$ cat src/rtl/link_frame_rsp.sv
// link_frame_rsp: answers frames addressed to LOCAL_ADDR by building a reply in the TX buffer and tracking its transmission.
// Optional macro LINK_RSP_BCAST_EN: also accept frames sent to the broadcast address 8'hFF.
module link_frame_rsp #(
  parameter logic [7:0]  LOCAL_ADDR  = 8'h01,
  parameter logic [7:0]  MAX_PAYLOAD = 8'd240,
  parameter logic [19:0] TX_TIMEOUT  = 20'd100000
) (
  input  logic        sys_clk,
  input  logic        rst,
  input  logic        rx_done,
  input  logic [1:0]  rx_crc_rslt,
  output logic        rx_buf_rden,
  output logic [10:0] rx_buf_raddr,
  input  logic [7:0]  rx_buf_rdata,
  output logic        tx_buf_wren,
  output logic [10:0] tx_buf_waddr,
  output logic [7:0]  tx_buf_wdata,
  output logic [10:0] tx_data_len,
  output logic        tx_start,
  input  logic        tx_busy,
  output logic        rsp_busy,
  output logic [15:0] rsp_cnt,
  output logic [15:0] drop_cnt,
  output logic        err_timeout
);
  typedef enum logic [2:0] {IDLE, HDR_RD, CHK, WR_HDR, COPY, START, WAIT_TX} state_t;
  state_t state_q, state_d;
  logic [7:0] cnt_q, cnt_d, dest_q, dest_d, src_q, src_d, cmd_q, cmd_d, len_q, len_d;
  logic [19:0] tmr_q, tmr_d;
  logic [10:0] tx_len_q, tx_len_d;
  logic [15:0] rsp_cnt_q, rsp_cnt_d, drop_cnt_q, drop_cnt_d;
  logic seen_q, seen_d, dest_ok, accept, done, timeout, drop_rx, drop_int;
`ifdef LINK_RSP_BCAST_EN
  assign dest_ok = (dest_q == LOCAL_ADDR) || (dest_q == 8'hFF);
`else
  assign dest_ok = dest_q == LOCAL_ADDR;
`endif
  assign accept   = dest_ok && (len_q <= MAX_PAYLOAD);
  assign done     = (state_q == WAIT_TX) && seen_q && !tx_busy;
  assign timeout  = (state_q == WAIT_TX) && !done && (tmr_q == TX_TIMEOUT - 20'd1);
  // A new frame is lost if it fails CRC or arrives while a reply is still in progress
  assign drop_rx  = rx_done && ((state_q != IDLE) || (rx_crc_rslt != 2'b01));
  assign drop_int = ((state_q == CHK) && !accept) || timeout;
  always_ff @(posedge sys_clk) begin
    if (!rst) begin
      state_q    <= IDLE;
      cnt_q      <= '0;
      dest_q     <= '0;
      src_q      <= '0;
      cmd_q      <= '0;
      len_q      <= '0;
      tmr_q      <= '0;
      tx_len_q   <= '0;
      rsp_cnt_q  <= '0;
      drop_cnt_q <= '0;
      seen_q     <= 1'b0;
    end else begin
      state_q    <= state_d;
      cnt_q      <= cnt_d;
      dest_q     <= dest_d;
      src_q      <= src_d;
      cmd_q      <= cmd_d;
      len_q      <= len_d;
      tmr_q      <= tmr_d;
      tx_len_q   <= tx_len_d;
      rsp_cnt_q  <= rsp_cnt_d;
      drop_cnt_q <= drop_cnt_d;
      seen_q     <= seen_d;
    end
  end
  always_comb begin
    state_d    = state_q;
    cnt_d      = cnt_q;
    dest_d     = dest_q;
    src_d      = src_q;
    cmd_d      = cmd_q;
    len_d      = len_q;
    tmr_d      = tmr_q;
    tx_len_d   = tx_len_q;
    seen_d     = seen_q;
    rsp_cnt_d  = rsp_cnt_q + 16'(done);
    drop_cnt_d = drop_cnt_q + 16'(drop_rx) + 16'(drop_int);
    case (state_q)
      IDLE: begin
        cnt_d   = '0;
        state_d = (rx_done && rx_crc_rslt == 2'b01) ? HDR_RD : IDLE;
      end
      HDR_RD: begin
        // rdata lags the address by one cycle, so capture index is cnt-1
        cnt_d   = cnt_q + 8'd1;
        dest_d  = (cnt_q == 8'd1) ? rx_buf_rdata : dest_q;
        src_d   = (cnt_q == 8'd2) ? rx_buf_rdata : src_q;
        cmd_d   = (cnt_q == 8'd3) ? rx_buf_rdata : cmd_q;
        len_d   = (cnt_q == 8'd4) ? rx_buf_rdata : len_q;
        state_d = (cnt_q == 8'd4) ? CHK : HDR_RD;
      end
      CHK: begin
        cnt_d    = '0;
        tx_len_d = accept ? 11'd4 + {3'b0, len_q} : tx_len_q;
        state_d  = accept ? WR_HDR : IDLE;
      end
      WR_HDR: begin
        cnt_d   = (cnt_q == 8'd3) ? 8'd0 : cnt_q + 8'd1;
        state_d = (cnt_q != 8'd3) ? WR_HDR : (len_q != 8'd0) ? COPY : START;
      end
      COPY: begin
        cnt_d   = cnt_q + 8'd1;
        state_d = (cnt_q == len_q) ? START : COPY;
      end
      START: begin
        tmr_d   = '0;
        seen_d  = 1'b0;
        state_d = WAIT_TX;
      end
      WAIT_TX: begin
        tmr_d   = tmr_q + 20'd1;
        seen_d  = seen_q || tx_busy;
        state_d = (done || timeout) ? IDLE : WAIT_TX;
      end
      default: state_d = IDLE;
    endcase
  end
  always_comb begin
    rx_buf_rden  = ((state_q == HDR_RD) && (cnt_q < 8'd4)) || ((state_q == COPY) && (cnt_q < len_q));
    rx_buf_raddr = !rx_buf_rden ? 11'd0 : (state_q == HDR_RD) ? {3'b0, cnt_q} : 11'd4 + {3'b0, cnt_q};
    tx_buf_wren  = (state_q == WR_HDR) || ((state_q == COPY) && (cnt_q != 8'd0));
    tx_buf_waddr = !tx_buf_wren ? 11'd0 : (state_q == WR_HDR) ? {3'b0, cnt_q} : 11'd3 + {3'b0, cnt_q};
    tx_buf_wdata = !tx_buf_wren ? 8'd0 :
                   (state_q == COPY)  ? rx_buf_rdata :
                   (cnt_q == 8'd0)    ? src_q :
                   (cnt_q == 8'd1)    ? LOCAL_ADDR :
                   (cnt_q == 8'd2)    ? (cmd_q | 8'h80) : len_q;
    tx_data_len  = tx_len_q;
    tx_start     = state_q == START;
    rsp_busy     = state_q != IDLE;
    rsp_cnt      = rsp_cnt_q;
    drop_cnt     = drop_cnt_q;
    err_timeout  = timeout;
  end
endmodule

$ cat config.mk
export PLATFORM = ihp-sg13g2
export DESIGN_NAME = link_frame_rsp
export DESIGN_NICKNAME = d
export VERILOG_FILES = /design/src/rtl/link_frame_rsp.sv
export SDC_FILE = /design/constraint.sdc
export NUM_CORES = 1
export LEC_CHECK = 0
export BUFFER_PORTS_ARGS = -buffer_cell sg13g2_buf_2
export CORE_ASPECT_RATIO = 0.7
export CORE_MARGIN = 30
export CORE_UTILIZATION = 58
export DETAILED_ROUTE_END_ITERATION = 6
export MAX_ROUTING_LAYER = Metal4
export PLACE_DENSITY = 0.82
export SLEW_MARGIN = 30
export SYNTH_ARGS = -nofsm -noshare
export SYNTH_HDL_FRONTEND = slang
export SYNTH_SLANG_ARGS = --single-unit
export TNS_END_PERCENT = 100
$ cat constraint.sdc
create_clock -name sys_clk -period 2.1 [get_ports sys_clk]
set_input_delay 0.21 -clock sys_clk [delete_from_list [all_inputs] [get_ports sys_clk]]
set_output_delay 0.21 -clock sys_clk [all_outputs]
set_load 0.005 [all_outputs]
==> reports/summary.log, run 1 <==
INFO  floorplan      initial_core_util=59.6%
INFO  clock_tree     clk_latency=310ps
INFO  setup_path     regToRegSetupSlack=180ps
INFO  synth          synth_area_per_cell=15.1squm
INFO  global_routing vias_in_the_first_global_route=5686
INFO  synth          synth_top_cell_by_area=sg13g2_dfrbpq_1
INFO  finish         final_layout_size_suffix_gt1_share=12.3%
INFO  finish         net_count_final=964
INFO  clock_tree     clock-root-buffer=sg13g2_buf_8
INFO  floorplan      die-area=39800squm
INFO  timing         report.final.slew_viol_count=0
INFO  place          numPortBuffers=85
INFO  global_routing grt_max_degree=17
INFO  setup_path     r2r_end=drop_cnt[8]
INFO  route          viasPerCell=5.98
INFO  timing         final_critical_path_share_of_the_clock_period=92.4%
INFO  timing         min_period=1940ps
INFO  pwr            static-leakage-power=0.405uW
INFO  status         run_status=finished with violations
INFO  floorplan      core-area=18800squm
INFO  timing         fanout_violations=1
INFO  finish         postLayoutCoreUtil=71.5%
INFO  timing         finalSetupViolCount=0
INFO  global_routing grt_pass1_wl=38.2mm
INFO  pwr            vdd_ir_drop_max=10.9mV
INFO  worst_hold_path whs_path_depth=3
INFO  finish         layout_area_overhead=20.1%
INFO  route          drt_initial_violations=319
INFO  synth          synth-seq-cells=104
INFO  timing         setup_tns=0ps
INFO  floorplan      fp.dieH=176um
INFO  clock_tree     cts_htree_levels=4
INFO  route          drc=0
INFO  global_routing grt_antenna_before_repair=0
INFO  synth          cell_area_synth=11200squm
INFO  worst_hold_path worstHoldEndpoint=seen_q
INFO  synth          post-synth-top-area-fraction=45.5%
INFO  timing         grt_setup_unrepaired=no
INFO  timing         maximum_clock_frequency=0.515GHz
INFO  synth          netlist-cell-type-count=36
INFO  route          route.antenna.remaining_nets=0
INFO  floorplan      floorplan.die.width=226um
INFO  timing         timing.final.hold_violations=0
INFO  setup_path     critical_path_class=register to output pin
INFO  timing         timing.slew.headroom=81.5%
INFO  setup_path     critPathLaunchType=register
INFO  worst_hold_path min-delay-path-class=input port to register
INFO  synth          synth-seq-area-share=45.5%
INFO  finish         antenna-diode-count=0
INFO  timing         finClkSkew=13.6ps
INFO  setup_path     crit_path_end_kind=output pin
INFO  floorplan      std_cell_rows=30
INFO  place          place.gp.congestion=0.656
INFO  place          hpwl=19.8mm
INFO  timing         tightestPinTransition=463ps
INFO  run            cap_violations=0
INFO  worst_hold_path worstHoldStart=tx_busy
INFO  setup_path     worst-endpoint-arrival=1730ps
INFO  setup_path     length_in_cells_of_the_worst_reg_to_reg_path=9
INFO  synth          synthFlopType=sg13g2_dfrbpq_1
INFO  clock_tree     clk_transition_reported_paths=30ps
INFO  synth          yosys_warnings=1
INFO  setup_path     critPathRequiredTime=1890ps
INFO  route          routed_wire_length_per_instance=26.0um
INFO  floorplan      io_pins=92
INFO  pwr            areal_power_density_over_the_cells=337nW/um^2
INFO  synth          instance_count_of_the_mapped_netlist=743
INFO  route          routed-via-count=5716
INFO  clock_tree     tritoncts=done
INFO  clock_tree     clockBufferDepth=2
INFO  setup_path     timing.rr.start=tmr_q[10]
INFO  synth          yosys-top-cells-area=sg13g2_dfrbpq_1 (46%), sg13g2_nor2_1 (6.4%), sg13g2_a21oi_1 (5.5%)
INFO  clock_tree     post_cts_hold_buffer_count=0
INFO  clock_tree     cts_sinks=104
INFO  setup_path     crit_fanout=8
INFO  global_routing grt.total_usage=11.4%
INFO  route          drt_pre_antenna_iters=5
INFO  floorplan      tap-cell-count=0
INFO  status         failed_checks=fanout limit
INFO  global_routing grt-ovfl-total=0
INFO  clock_tree     cts_made_buffers=17
INFO  route          route.final.wire_length=24.8mm
[synth_stat cells (3+ instances only)]
cell type / instances
sg13g2_and3_1: 10
sg13g2_and2_1: 36
sg13g2_nor3_1: 12
sg13g2_nand4_1: 15
sg13g2_a22oi_1: 10
sg13g2_a21oi_1: 68
sg13g2_nor2b_1: 15
sg13g2_nor2_1: 99
sg13g2_inv_1: 28
sg13g2_or2_1: 4
sg13g2_or3_1: 10
sg13g2_mux2_1: 19
sg13g2_o21ai_1: 59
sg13g2_nand2b_1: 9
sg13g2_and4_1: 3
sg13g2_a221oi_1: 10
sg13g2_xor2_1: 17
sg13g2_nor4_1: 10
sg13g2_a21o_1: 4
sg13g2_nand3b_1: 5
sg13g2_xnor2_1: 27
sg13g2_buf_2: 3
sg13g2_buf_1: 56
sg13g2_dfrbpq_1: 104
sg13g2_nand2_1: 61
sg13g2_nand3_1: 34
[registers in the layout, summed over array words and instances, names as in the netlist]
name         cells
tmr_q           20
tx_data_len      9
cnt_q            8
src_q            8
cmd_q            7
dest_q           8
rsp_cnt         16
len_q            8
seen_q           1
drop_cnt        16
state_q          3
[metrics by stage]
step | cells | cell area, sq um | worst slack (ps) | total power [uW] | hold WS (ps)
finish | 956 | 13400 | 160 | 4530 | 112
global route | 956 | 13400 | 7.01 | 4630 | 80.6
CTS | 952 | 13400 | 63.4 | 4550 | 102
detailed placement | 923 | 12600 | 170 | 2820 | 270
global placement | 923 | 12600 | 332 | 2820 | 271
floorplan | 851 | 12000 | 508 | 2790 | 267
[area by class of cell]
class	count	area, sq um
inverters	29	160
flip-flops and latches	104	5090
clock buffers	17	749
multi-input cells	545	5390
tie cells	110	798
repair buffers	143	1200
clock inverters	8	43.5
fillers	881	5350
[critical path: stages, from the launching register on]
cell and delay, ps:
sg13g2_dfrbpq_1 250, sg13g2_nor4_2 180, sg13g2_nand3_1 100, sg13g2_buf_2 110, sg13g2_buf_1 100, sg13g2_buf_1 90
sg13g2_buf_2 120, sg13g2_o21ai_1 130, sg13g2_a21oi_1 100, sg13g2_a21oi_1 110, sg13g2_nor2_1 60, sg13g2_buf_2 90
[worst max path at each step]
stage	start	end	slack, ps	depth (start not counted)
global placement	dest_q[3]	drop_cnt[1]	330	8
floorplan	state_q[0]	drop_cnt[11]	510	12
global route	cnt_q[5]	tx_buf_wdata[0]	7	11
CTS	cnt_q[5]	tx_buf_waddr[5]	60	9
detailed placement	dest_q[3]	drop_cnt[3]	170	8
finish	cnt_q[5]	tx_buf_wdata[7]	160	11
[cells by family after synthesis]
| logic type | Yosys count | synth area share, % |
|---|---|---|
| flip-flops | 104 | 45.5 |
| AND/OR/NAND/NOR | 329 | 25.9 |
| other | 2 | 0.130 |
| buffers and inverters | 92 | 6.37 |
| AO/OA/AOI/OAI | 153 | 13.3 |
| multiplexers | 19 | 3.08 |
| XOR/XNOR | 44 | 5.71 |
[layer usage]
metal   global-route usage, %  wire [um]  up-vias
Metal5                      -          0        -
Metal4                  0.121       1050        0
Metal3                   12.7      10800      204
Metal2                   21.0      13000     2601
Metal1                      -          -     2911
[layout by cell type (no fill, tap or decap), types with 19 or more instances in the layout]
cell type and instances:
sg13g2_dfrbpq_1 104, sg13g2_tiehi 104, sg13g2_nor2_1 97, sg13g2_buf_2 89
sg13g2_a21oi_1 67, sg13g2_nand2_1 61, sg13g2_o21ai_1 59, sg13g2_buf_1 54
sg13g2_inv_1 36, sg13g2_and2_1 36, sg13g2_nand3_1 34, sg13g2_xnor2_1 27
sg13g2_mux2_1 19
[where the power goes]
group | switching, uW | total, uW | internal, uW
clock network | 574 | 1730 | 1150
registers | 5.03 | 2690 | 2690
logic | 83.2 | 112 | 29.2
total | 662 | 4530 | 3870
[what timing repair did]
| action | in CTS | in global routing |
|---|---|---|
| endpoints found under the setup margin | 7 | 18 |
| pin swaps | 1 | 2 |
| resized for setup | 0 | 6 |
| setup buffers | 4 | 4 |
Power figures use the tool's default switching activity.
==> run 2: changes to the inputs <==
--- a/config.mk
+++ b/config.mk
@@ -12,6 +12,7 @@
 export DETAILED_ROUTE_END_ITERATION = 6
 export MAX_ROUTING_LAYER = Metal4
 export PLACE_DENSITY = 0.82
+export REMOVE_ABC_BUFFERS = 1
 export SLEW_MARGIN = 30
 export SYNTH_ARGS = -nofsm -noshare
 export SYNTH_HDL_FRONTEND = slang
==> run 2 against run 1 <==
Net effect: the flow still finishes with violations (fanout limit); combinational power about the same; non-clock buffer count down 2; clock skew down 4.4 ps; register-to-register slack better by 70 ps; count of clock-buffer cells in the layout unchanged; final cell count down 0.21%; fmax about the same; die area unchanged; sequential power about the same; critical path type unchanged; critical endpoint is now rx_buf_raddr[8]; highest routed layer unchanged.
==> reports/summary.log, run 2 (synthesis gave the netlist of run 1 again) <==
INFO  status         run_status=finished with violations
INFO  status         failed_checks=fanout limit
INFO  floorplan      floorplan.die.width=226um
INFO  pwr            areal_power_density_over_the_cells=339nW/um^2
INFO  global_routing grt.total_usage=11.2%
INFO  global_routing grt_antenna_before_repair=0
INFO  floorplan      fp.dieH=176um
INFO  setup_path     timing.rr.start=tmr_q[15]
INFO  global_routing grt_max_degree=17
INFO  timing         finalSetupViolCount=0
INFO  clock_tree     tritoncts=done
INFO  floorplan      initial_core_util=59.6%
INFO  clock_tree     clock-root-buffer=sg13g2_buf_8
INFO  timing         timing.final.hold_violations=0
INFO  place          place.gp.congestion=0.676
INFO  setup_path     critPathLaunchType=register
INFO  timing         holdWs=102ps
INFO  route          routed-via-count=5627
INFO  finish         largest_reg_flops=20
INFO  timing         final_critical_path_share_of_the_clock_period=92.4%
INFO  setup_path     regToRegSetupSlack=250ps
INFO  setup_path     setup.worst_path.end=rx_buf_raddr[8]
INFO  timing         tightestPinTransition=362ps
INFO  timing         maximum_clock_frequency=0.515GHz
INFO  place          detailedPlace.worstSlack=315ps
INFO  finish         final_layout_size_suffix_gt1_share=12.2%
INFO  setup_path     critical_path_class=register to output pin
INFO  finish         postLayoutCoreUtil=71.5%
INFO  finish         antenna-diode-count=0
INFO  floorplan      core-area=18800squm
INFO  finish         layout_common_cells=sg13g2_dfrbpq_1 (104), sg13g2_tiehi (104), sg13g2_nor2_1 (97)
INFO  global_routing vias_in_the_first_global_route=5701
INFO  floorplan      tap-cell-count=0
INFO  clock_tree     clk_latency=300ps
INFO  setup_path     r2r_end=drop_cnt[13]
INFO  clock_tree     clk_transition_reported_paths=30ps
INFO  timing         fanout_violations=1
INFO  timing         timing.slew.headroom=85.5%
INFO  timing         finClkSkew=9.19ps
INFO  finish         net_count_final=962
INFO  clock_tree     cts_made_buffers=17
INFO  route          viasPerCell=5.90
INFO  route          route.antenna.remaining_nets=0
INFO  floorplan      die-area=39800squm
INFO  timing         layout_setup_ws=159ps
INFO  route          drt_initial_violations=367
INFO  finish         layout_area_overhead=20.0%
INFO  global_routing grt_pass1_wl=37.8mm
INFO  pwr            static-leakage-power=0.411uW
INFO  timing         setup_tns=0ps
INFO  setup_path     crit_fanout=7
INFO  pwr            vdd_ir_drop_max=11.1mV
INFO  place          hpwl=19.1mm
INFO  timing         report.final.slew_viol_count=0
INFO  route          routed_wire_length_per_instance=25.4um
INFO  clock_tree     cts_htree_levels=4
INFO  global_routing grt-ovfl-total=0
INFO  finish         registers.top_by_ff_count=tmr_q
INFO  floorplan      io_pins=92
INFO  clock_tree     clockBufferDepth=2
INFO  place          numPortBuffers=85
INFO  route          drt_pre_antenna_iters=5
INFO  timing         min_period=1940ps
INFO  worst_hold_path min-delay-path-class=input port to register
INFO  setup_path     worstSetupStartpoint=state_q[0]
INFO  run            cap_violations=0
INFO  floorplan      std_cell_rows=30
INFO  setup_path     crit_path_end_kind=output pin
INFO  route          route.final.wire_length=24.3mm
INFO  route          drc=0
INFO  timing         grt_setup_unrepaired=no
INFO  setup_path     critPathRequiredTime=1890ps
INFO  setup_path     length_in_cells_of_the_worst_reg_to_reg_path=9
INFO  setup_path     worst-endpoint-arrival=1730ps
INFO  clock_tree     cts_sinks=104
INFO  pwr            total_power_draw=4550uW
-- run 2: layout make-up --
type	count	area (sq um)
clock buffer	17	749
clock inverter	8	43.5
fill	865	5360
inverter	29	160
multi-input combinational	545	5390
sequential	104	5090
tie	110	798
timing repair buffer	141	1180
-- run 2: metrics by stage --
step                instance area [sq um]  cells
floorplan                           11400    788
global placement                    12600    927
detailed placement                  12600    927
CTS                                 13400    952
global route                        13400    954
finish                              13400    954
-- run 2: worst min path at each step --
stage,start,to,slack [ps],cells after the start
CTS,tx_busy,seen_q,90,3
global placement,tx_data_len[8],tx_data_len[8],270,1
floorplan,tx_data_len[8],tx_data_len[8],270,1
finish,tx_busy,seen_q,100,3
detailed placement,tx_data_len[8],tx_data_len[8],270,1
global route,tx_busy,seen_q,90,3
-- run 2: metal layers --
layer / routed length [um] / track usage (%)
Metal4: 940 / 0.132
Metal3: 10900 / 13.1
Metal2: 12400 / 19.9
Metal5: 0 / -
-- run 2: where the power goes --
group,switching (uW),internal (uW)
Combinational,83.6,29.0
Clock,591,1150
Sequential,4.78,2690
-- run 2: repair_timing --
action,4_1_cts,5_1_grt
setup buffers,0,2
gates resized for setup,0,5
endpoints found under the setup margin,0,23
hold buffers,0,0
-- run 2: worst max-delay path: stages, from the launching register on --
cell,delay [ps]
sg13g2_dfrbpq_1,200
sg13g2_buf_1,150
sg13g2_nor2b_2,200
sg13g2_nand2_2,140
sg13g2_nor2_1,180
sg13g2_a21oi_1,140
sg13g2_buf_1,170
sg13g2_nor3_1,140
sg13g2_buf_2,120
==> run 3: changes to the inputs <==
--- a/config.mk
+++ b/config.mk
@@ -13,6 +13,7 @@
 export MAX_ROUTING_LAYER = Metal4
 export PLACE_DENSITY = 0.82
 export REMOVE_ABC_BUFFERS = 1
+export SETUP_SLACK_MARGIN = 0.5
 export SLEW_MARGIN = 30
 export SYNTH_ARGS = -nofsm -noshare
 export SYNTH_HDL_FRONTEND = slang
==> run 3 against run 2 <==
Net effect: the flow still finishes with violations (fanout limit); final cell count grew 4.8%; global-route usage grew 0.55 points; cell area grew 5.7%; largest cell class unchanged.
==> reports/summary.log, run 3 (synthesis gave the netlist of run 1 again) <==
INFO  timing         setup_tns=0ps
INFO  floorplan      initial_core_util=59.6%
INFO  setup_path     critPathLaunchType=register
INFO  timing         finClkSkew=5.81ps
INFO  finish         antenna-diode-count=0
INFO  finish         layout.cells.most_common=sg13g2_tiehi
INFO  clock_tree     cts_htree_levels=4
INFO  worst_hold_path min-delay-path-class=input port to register
INFO  setup_path     cpPeakStageDelay=190ps
INFO  floorplan      io_pins=92
INFO  clock_tree     clockBufferDepth=2
INFO  pwr            vdd_ir_drop_max=10.5mV
INFO  setup_path     master_of_the_slowest_instance_on_the_critical_path=sg13g2_dfrbpq_2
INFO  floorplan      tap-cell-count=0
INFO  timing         report.final.slew_viol_count=0
INFO  clock_tree     clock-root-buffer=sg13g2_buf_8
INFO  setup_path     crit_path_end_kind=output pin
INFO  timing         finalSetupViolCount=0
INFO  setup_path     crit_chain=nor4_2, nand3_1, buf_4, buf_8, nor2_2, buf_1, o21ai_1, a21oi_1, a21oi_1, nor2_1, buf_2
INFO  pwr            static-leakage-power=0.385uW
INFO  floorplan      core-area=18800squm
INFO  place          hpwl=19.1mm
INFO  finish         layout_area_overhead=26.7%
INFO  route          drt_initial_violations=376
INFO  place          numPortBuffers=85
INFO  finish         layout_common_cells=sg13g2_tiehi (104), sg13g2_buf_2 (103), sg13g2_dfrbpq_1 (90)
INFO  clock_tree     clk_latency=300ps
INFO  timing         fanout_violations=1
INFO  status         failed_checks=fanout limit
INFO  setup_path     crit_fanout=7
INFO  route          route.antenna.remaining_nets=0
INFO  route          drc=0
INFO  global_routing grt.total_usage=11.8%
INFO  setup_path     cp_num_buf_inv=4
INFO  global_routing grt-ovfl-total=0
INFO  route          wl_metal3=11.3mm
INFO  floorplan      floorplan.die.width=226um
INFO  status         run_status=finished with violations
INFO  setup_path     critical-path-top-delay-family=simple AND/OR/NAND/NOR gates
INFO  global_routing grt_antenna_before_repair=0
INFO  finish         layout.filler_cells=780
INFO  route          route.final.wire_length=26.5mm
INFO  setup_path     critical_path_class=register to output pin
INFO  timing         tightestPinTransition=449ps
INFO  floorplan      fp.dieH=176um
INFO  timing         timing.slew.headroom=82.1%
INFO  route          viasPerCell=5.98
INFO  floorplan      die-area=39800squm
INFO  finish         instances_no_fill=1000
INFO  route          routed-via-count=5980
INFO  route          routed_wire_length_per_instance=26.5um
INFO  route          drt_pre_antenna_iters=4
INFO  global_routing grt_max_degree=17
INFO  timing         timing.final.hold_violations=0
INFO  floorplan      std_cell_rows=30
INFO  clock_tree     clk_transition_reported_paths=30ps
INFO  finish         net_count_final=1008
INFO  clock_tree     cts_made_buffers=17
INFO  global_routing grt_pass1_wl=39.4mm
INFO  run            cap_violations=0
INFO  clock_tree     cts_sinks=104
INFO  finish         largest_reg_flops=20
INFO  finish         final_layout_size_suffix_gt1_share=20.0%
INFO  place          placed_cells_incl_taps=927
INFO  route          wirelength_metal2=13.6mm
INFO  setup_path     critPathRequiredTime=1890ps
INFO  pwr            areal_power_density_over_the_cells=323nW/um^2
INFO  clock_tree     tritoncts=done
INFO  timing         final_critical_path_share_of_the_clock_period=86.0%
INFO  place          place.gp.congestion=0.676
INFO  finish         registers.top_by_ff_count=tmr_q
INFO  setup_path     worst_path_most_repeated_cell=sg13g2_a21oi_1
INFO  timing         grt_setup_unrepaired=yes
INFO  timing         min_period=1810ps
INFO  timing         maximum_clock_frequency=0.554GHz
INFO  route          metal4WireLength=1.58mm
INFO  setup_path     worst-endpoint-arrival=1600ps
INFO  global_routing vias_in_the_first_global_route=5895
run 3: stage by stage:
stage / power, uW / util, % / area (sq um) / hold slack [ps] / worst slack [ps]
finish: 4580 / 75.5 / 14200 / 101 / 295
global route: 4660 / 75.5 / 14200 / 87.0 / 191
CTS: 4570 / 73.5 / 13800 / 85.0 / 369
detailed placement: 2820 / 67.0 / 12600 / 270 / 315
global placement: 2820 / 67.0 / 12600 / 268 / 374
floorplan: 2770 / - / 11400 / 267 / 204
run 3: path summary, 6_finish.rpt:
path | from | to | slack [ps] | depth (start not counted)
hold / removal | rst | tx_data_len[2] | 100 | 2
hold reg to reg | tx_data_len[8] | tx_data_len[8] | 270 | 1
setup / recovery | cnt_q[4] | tx_buf_wdata[7] | 290 | 11
setup reg to reg | cnt_q[4] | dest_q[1] | 450 | 11
run 3: layout make-up:
class                      count  area (sq um)  area share (%)
sequential                   104          5120            36.1
tie                          110           798            5.63
clock inverter                 8          43.5           0.307
timing repair buffer         187          1760            12.4
inverter                      29           165            1.16
multi-input combinational    545          5540            39.1
clock buffer                  17           749            5.29
run 3: where the power goes:
part           switching [uW]  internal [uW]
Combinational            90.0           37.3
Clock                     601           1150
Sequential               5.19           2690
Total                     696           3880
run 3: timing repair:
item / in CTS / in global routing
endpoints found under the setup margin: 70 / 72
pin swaps: 27 / 50
setup buffers: 25 / 23
gates resized for setup: 58 / 46
gates cloned: 0 / 0
endpoints found under the hold margin: 0 / 0
hold buffers: 0 / 0
run 3: worst register-to-register path, stage by stage, from the launching register on:
cell	delay [ps]
sg13g2_dfrbpq_2	190
sg13g2_nor4_2	190
sg13g2_nand3_1	130
sg13g2_buf_4	110
sg13g2_buf_1	80
sg13g2_buf_8	80
sg13g2_nor2_2	90
sg13g2_buf_1	110
sg13g2_nand3_1	150
sg13g2_buf_4	160
sg13g2_mux2_1	150
sg13g2_and2_1	100
run 3: layer usage:
| metal | vias up | GRT usage [%] | part of all wire (%) |
|---|---|---|---|
| Metal4 | 0 | 0.519 | 6.0 |
| Metal3 | 303 | 13.5 | 43 |
| Metal5 | - | - | 0 |
| Metal2 | 2687 | 20.9 | 51 |
| Metal1 | 2990 | - | - |
